$ cat config.mk
export PLATFORM = asap7
export DESIGN_NAME = pipe_stage_skid
export DESIGN_NICKNAME = d
export VERILOG_FILES = /design/src/rtl/pipe_pkg.sv /design/src/rtl/pipe_entry_reg.sv /design/src/rtl/pipe_stage_skid.sv
export SDC_FILE = /design/constraint.sdc
export NUM_CORES = 1
export LEC_CHECK = 0
export BUFFER_PORTS_ARGS = -buffer_cell BUFx4_ASAP7_75t_R
export CAP_MARGIN = 15
export CORE_MARGIN = 2
export CORE_UTILIZATION = 56
export CORNER = TC
export DETAILED_ROUTE_END_ITERATION = 8
export GPL_TIMING_DRIVEN = 0
export PLACE_DENSITY = 0.92
export SYNTH_ARGS = -nofsm -noshare
export SYNTH_HDL_FRONTEND = slang
export SYNTH_SLANG_ARGS = --single-unit
$ cat constraint.sdc
# times in ps, capacitances in fF
create_clock -name clk_in -period 302 [get_ports clk_in]
set_input_delay 60.4 -clock clk_in [delete_from_list [all_inputs] [get_ports clk_in]]
set_output_delay 60.4 -clock clk_in [all_outputs]
set_load 5 [all_outputs]
$ cat src/rtl/pipe_pkg.sv
// Shared state encoding and default widths for the skid pipe stage.
// Optional store-data lane: define PIPE_STAGE_STORE_DATA_EN.
package pipe_pkg;

  localparam int DATA_W_DEF  = 32;
  localparam int RADDR_W_DEF = 5;
  localparam int MADDR_W_DEF = 32;
  localparam int CMD_W_DEF   = 6;

  typedef enum logic [1:0] {
    ST_EMPTY = 2'd0,
    ST_ONE   = 2'd1,
    ST_TWO   = 2'd2
  } state_e;

  // Encoding doubles as the held-entry count.
  function automatic logic [1:0] occ_of(state_e s);
    return 2'(s);
  endfunction

endpackage

$ cat src/rtl/pipe_entry_reg.sv
// One payload entry of the skid stage; clear wins over load.
// Width is set by the parent, so no feature macro is needed here.
module pipe_entry_reg #(
  parameter int W = 8
) (
  input  logic         clk_i,
  input  logic         rst_ni,
  input  logic         en_i,
  input  logic         clr_i,
  input  logic         ld_i,
  input  logic [W-1:0] d_i,
  output logic [W-1:0] q_o
);

  logic [W-1:0] q_q;

  always_ff @(posedge clk_i or negedge rst_ni) begin
    if (!rst_ni) begin
      q_q <= '0;
    end else if (en_i) begin
      if (clr_i) begin
        q_q <= '0;
      end else if (ld_i) begin
        q_q <= d_i;
      end
    end
  end

  assign q_o = q_q;

endmodule

$ cat src/rtl/pipe_stage_skid.sv
// Two-entry skid pipe stage with registered upstream ready.
// Store-data lane is present only with PIPE_STAGE_STORE_DATA_EN.
module pipe_stage_skid
  import pipe_pkg::*;
#(
  parameter int DATA_W  = DATA_W_DEF,
  parameter int RADDR_W = RADDR_W_DEF,
  parameter int MADDR_W = MADDR_W_DEF,
  parameter int CMD_W   = CMD_W_DEF
) (
  input  logic               clk_in,
  input  logic               rst_in,
  input  logic               rdy_in,
  input  logic               flush_in,
  input  logic               up_valid_in,
  output logic               up_ready_out,
  input  logic [RADDR_W-1:0] up_rd_addr_in,
  input  logic [DATA_W-1:0]  up_rd_data_in,
  input  logic               up_rd_we_in,
  input  logic [MADDR_W-1:0] up_mem_addr_in,
  input  logic [CMD_W-1:0]   up_cmd_in,
`ifdef PIPE_STAGE_STORE_DATA_EN
  input  logic [DATA_W-1:0]  up_store_data_in,
  output logic [DATA_W-1:0]  dn_store_data_out,
`endif
  output logic               dn_valid_out,
  input  logic               dn_ready_in,
  output logic [RADDR_W-1:0] dn_rd_addr_out,
  output logic [DATA_W-1:0]  dn_rd_data_out,
  output logic               dn_rd_we_out,
  output logic [MADDR_W-1:0] dn_mem_addr_out,
  output logic [CMD_W-1:0]   dn_cmd_out,
  output logic [1:0]         occ_out
);

`ifdef PIPE_STAGE_STORE_DATA_EN
  localparam int PW =
    RADDR_W + DATA_W + 1 + MADDR_W + CMD_W + DATA_W;
`else
  localparam int PW =
    RADDR_W + DATA_W + 1 + MADDR_W + CMD_W;
`endif

  state_e  state_q, state_d;
  logic    up_ready_q;
  logic    push, pop;
  logic    main_ld, skid_ld;
  logic [PW-1:0] up_pl, main_d, main_q, skid_q, dn_pl;

`ifdef PIPE_STAGE_STORE_DATA_EN
  assign up_pl = {up_store_data_in, up_cmd_in,
                  up_mem_addr_in, up_rd_we_in,
                  up_rd_data_in, up_rd_addr_in};
  assign {dn_store_data_out, dn_cmd_out,
          dn_mem_addr_out, dn_rd_we_out,
          dn_rd_data_out, dn_rd_addr_out} = dn_pl;
`else
  assign up_pl = {up_cmd_in, up_mem_addr_in,
                  up_rd_we_in, up_rd_data_in,
                  up_rd_addr_in};
  assign {dn_cmd_out, dn_mem_addr_out,
          dn_rd_we_out, dn_rd_data_out,
          dn_rd_addr_out} = dn_pl;
`endif

  assign dn_valid_out = (state_q != ST_EMPTY);
  assign dn_pl        = dn_valid_out ? main_q : '0;
  assign up_ready_out = up_ready_q;
  assign occ_out      = occ_of(state_q);

  assign push = up_valid_in & up_ready_q;
  assign pop  = dn_valid_out & dn_ready_in;

  always_comb begin
    state_d = state_q;
    main_ld = 1'b0;
    skid_ld = 1'b0;
    main_d  = up_pl;
    unique case (state_q)
      ST_EMPTY: begin
        if (push) begin
          state_d = ST_ONE;
          main_ld = 1'b1;
        end
      end
      ST_ONE: begin
        if (push && pop) begin
          main_ld = 1'b1;
        end else if (push) begin
          state_d = ST_TWO;
          skid_ld = 1'b1;
        end else if (pop) begin
          state_d = ST_EMPTY;
        end
      end
      ST_TWO: begin
        if (pop) begin
          state_d = ST_ONE;
          main_ld = 1'b1;
          main_d  = skid_q;
        end
      end
      default: state_d = ST_EMPTY;
    endcase
    if (flush_in) begin
      state_d = ST_EMPTY;
    end
  end

  always_ff @(posedge clk_in or negedge rst_in) begin
    if (!rst_in) begin
      state_q    <= ST_EMPTY;
      up_ready_q <= 1'b0;
    end else if (rdy_in) begin
      state_q    <= state_d;
      up_ready_q <= (state_d != ST_TWO);
    end
  end

  pipe_entry_reg #(.W(PW)) u_main (
    .clk_i  (clk_in),
    .rst_ni (rst_in),
    .en_i   (rdy_in),
    .clr_i  (flush_in),
    .ld_i   (main_ld),
    .d_i    (main_d),
    .q_o    (main_q)
  );

  pipe_entry_reg #(.W(PW)) u_skid (
    .clk_i  (clk_in),
    .rst_ni (rst_in),
    .en_i   (rdy_in),
    .clr_i  (flush_in),
    .ld_i   (skid_ld),
    .d_i    (up_pl),
    .q_o    (skid_q)
  );

endmodule

==> run metrics <==
worst hold margin 2.59 ps; clock skew 4.97 ps; Finished Cell Area 144 um2; measured slew at the worst slew-check pin 110 ps; Detail Route Antenna Nets 0; setup tns final -1742 ps; clock-pin transition on the worst setup and hold timing paths 17 ps; total CTS buffers 17; CP arrival 268 ps; RSZ-0062 raised after global routing yes; Final Max Tran Viols 0; CTS tree built; TritonRoute pass-1 iters 5; final core utilization 80.5%; detailed-routing wirelength on M2 795 um; post-synth cell types 27; synthesized area 104 um2; fmax 3040 MHz; worst vdd ir 3880 uV; min Tclk post-route 329 ps; Rows 49; die area 310 um2; All-Layer GR Usage 9.36%; PortBufs 161; critical path startpoint occ_out[0]; hold path depth 2; final worst setup slack -26.7 ps; synthesis-to-layout area growth 38.8%; total congestion overflow 0; die span in x 17.6 um; Slew headroom 65.8%; Synth top area share 56.7%; Layout Nets 1,087; die span in y 17.6 um; run status finished, violations left; fin cells 1,115; H-Tree Level Count 4; Main synth FF type DFFASRHQNx1; failing checks setup timing; detailed-route vias per instance 7.07; Setup-failing EPs final 77; Worst Path Class, Setup flop to output pin; r2r setup slk 9 ps; largest net degree at the start of global routing 60; layout filler cell count 684; PD cells 9850 nW/um2; Area after DPL 131 um2; worst min path class input pin to flop; Post-Synthesis Cells 619; M3 routed wirelength 1260 um; Initial DRC Count 198; Synth async-reset ratio 100%; Critical Path Sink Type output pin; Hold Vio Cnt, Final 0; Clock Sinks 155; most numerous cell in the Yosys netlist INVx1; Crit path required time 242 ps; drt drc 0; CORE AREA 179 um2; DRT Wirelength 2540 um; gpl congestion 0.569; worst reg2reg path depth 7; Synth top cells by count 157 x INVx1, 155 x DFFASRHQNx1, 78 x NOR2x1; clock root cell BUFx4; worst r2r src occ_out[1]; ANT cells 0; clk buf depth 2; Worst-Skew Late Latency 84 ps; LEAKAGE 116 nW; via count 7,884; routed wire length per instance 2.28 um; sequential element share of the synthesized area 56.7%; share of layout cells above drive strength 1 43.0%; top cells by area, synth DFFASRHQNx1 57%, AO222x2 13%, INVx1 6.6%; Worst Path Max Fanout 6; vias in the first global route 6,856; min-delay src up_mem_addr_in[23]; first-pass GRT wire length 3680 um; Synth Register Bits 155; Ys Warns 1; WL M4 349 um; leading area contributor after synthesis DFFASRHQNx1; initial core utilization 58.0%; I/O Pins 162; Inst Count DP 1,034; period utilisation layout 109%; MaxCap Viol Count 0; Syn Area/Cell 0.167 um2; Worst Setup Start Kind flop; DP HPWL 1780 um
## cell usage in the layout, fill, tap and decap left out
cell          Yosys  layout
BUFx24            0       2
INVx5             0       1
OAI21x1           2       2
AOI21x1           1       1
DFFASRHQNx1     155     155
OA211x2           1       1
BUFx4f            0       4
AO221x1           1       1
AND4x1            2       2
INVx4             1       5
AND2x4            0       1
BUFx3            11      16
TIEHIx1           1     155
AO22x1           36      36
BUFx2            28      62
INVx3             1       3
INVx1           157     156
AO22x2           40      40
BUFx8             0       1
BUFx10            0      18
AND5x1            2       2
BUFx4             0     125
AND3x2            1       1
AND3x1            2       2
AO21x2            1       1
CKINVDCx5p33      0       1
NOR2x1           78      61
OR4x1             1       1
OR3x1             2       2
OA31x2            1       1
NOR2x2            0      17
BUFx12f           0       8
AND2x2            2       1
BUFx6f           11      50
AO222x2          76      76
INVx2             1       2
AO21x1            4       4
## worst paths after layout
path | end
worst max-delay path | dn_mem_addr_out[16]
worst min-delay path | u_skid.q_o[61]
worst max register to register | u_main.q_o[37]
worst min register to register | u_main.q_o[70]
max in group asynchronous | u_main.q_o[23]
min in group asynchronous | u_main.q_o[62]
## registers in the layout (all words and copies together) (netlist names)
| register | cells |
|---|---|
| occ_out | 2 |
| u_main.q_o | 76 |
| u_skid.q_o | 76 |
| up_ready_out | 1 |
## per-layer routing
layer | global-route usage [%] | vias to the layer above | part of all wire (%)
M7 | 0 | - | 0
M2 | 20.0 | 4301 | 31
M5 | 3.94 | 0 | 5.5
M6 | 0 | 0 | 0
M1 | - | 2761 | -
M3 | 18.0 | 706 | 49
M4 | 4.29 | 116 | 14
## cells by family after synthesis
logic type	count (synthesis)	share of synthesized area, %
buffers and inverters	210	11.3
AO/OA/AOI/OAI	163	24.3
flip-flops	155	56.7
AND/OR/NAND/NOR	90	7.71
other	1	0.0422
## metrics by stage
step / setup WS, ps / power, mW
after CTS: -34.5 / 1.37
after global routing: -39.3 / 1.46
after detailed placement: -18.1 / 0.813
after floorplan: 21.2 / 0.701
after global placement: -18.2 / 0.806
final: -26.7 / 1.42
## cell type report
type	instances	area, um2	share of cell area, %
flip-flops and latches	155	58.8	40.8
repair buffers	215	23.7	16.5
tie cells	155	6.78	4.71
clock inverters	8	0.919	0.639
well taps	98	2.86	1.99
plain buffers	48	5.37	3.73
clock buffers	23	4.17	2.90
inverters	160	7.10	4.94
multi-input cells	253	34.2	23.8
## critical path, stage by stage, from the launching register on
cell and delay (ps):
DFFASRHQNx1 64, AND2x4 36, BUFx12f 25, BUFx12f 20
NOR2x1 13, BUFx6f 22
## report_power, final
group          leakage, nW  switching (mW)  internal (mW)  total [mW]
registers             22.9          0.0326          0.444       0.477
logic                 86.3           0.212          0.203       0.415
clock network         6.92           0.233          0.292       0.525
## repair_timing
item / CTS / global route
endpoints found under the hold margin: 38 / 42
cloned: 0 / 4
setup endpoints to repair: 77 / 148
pin swaps: 0 / 1
setup buffers: 4 / 1
resized for setup: 105 / 32
hold buffers: 1 / 42
Note: power is estimated with default switching activity, not from simulation.
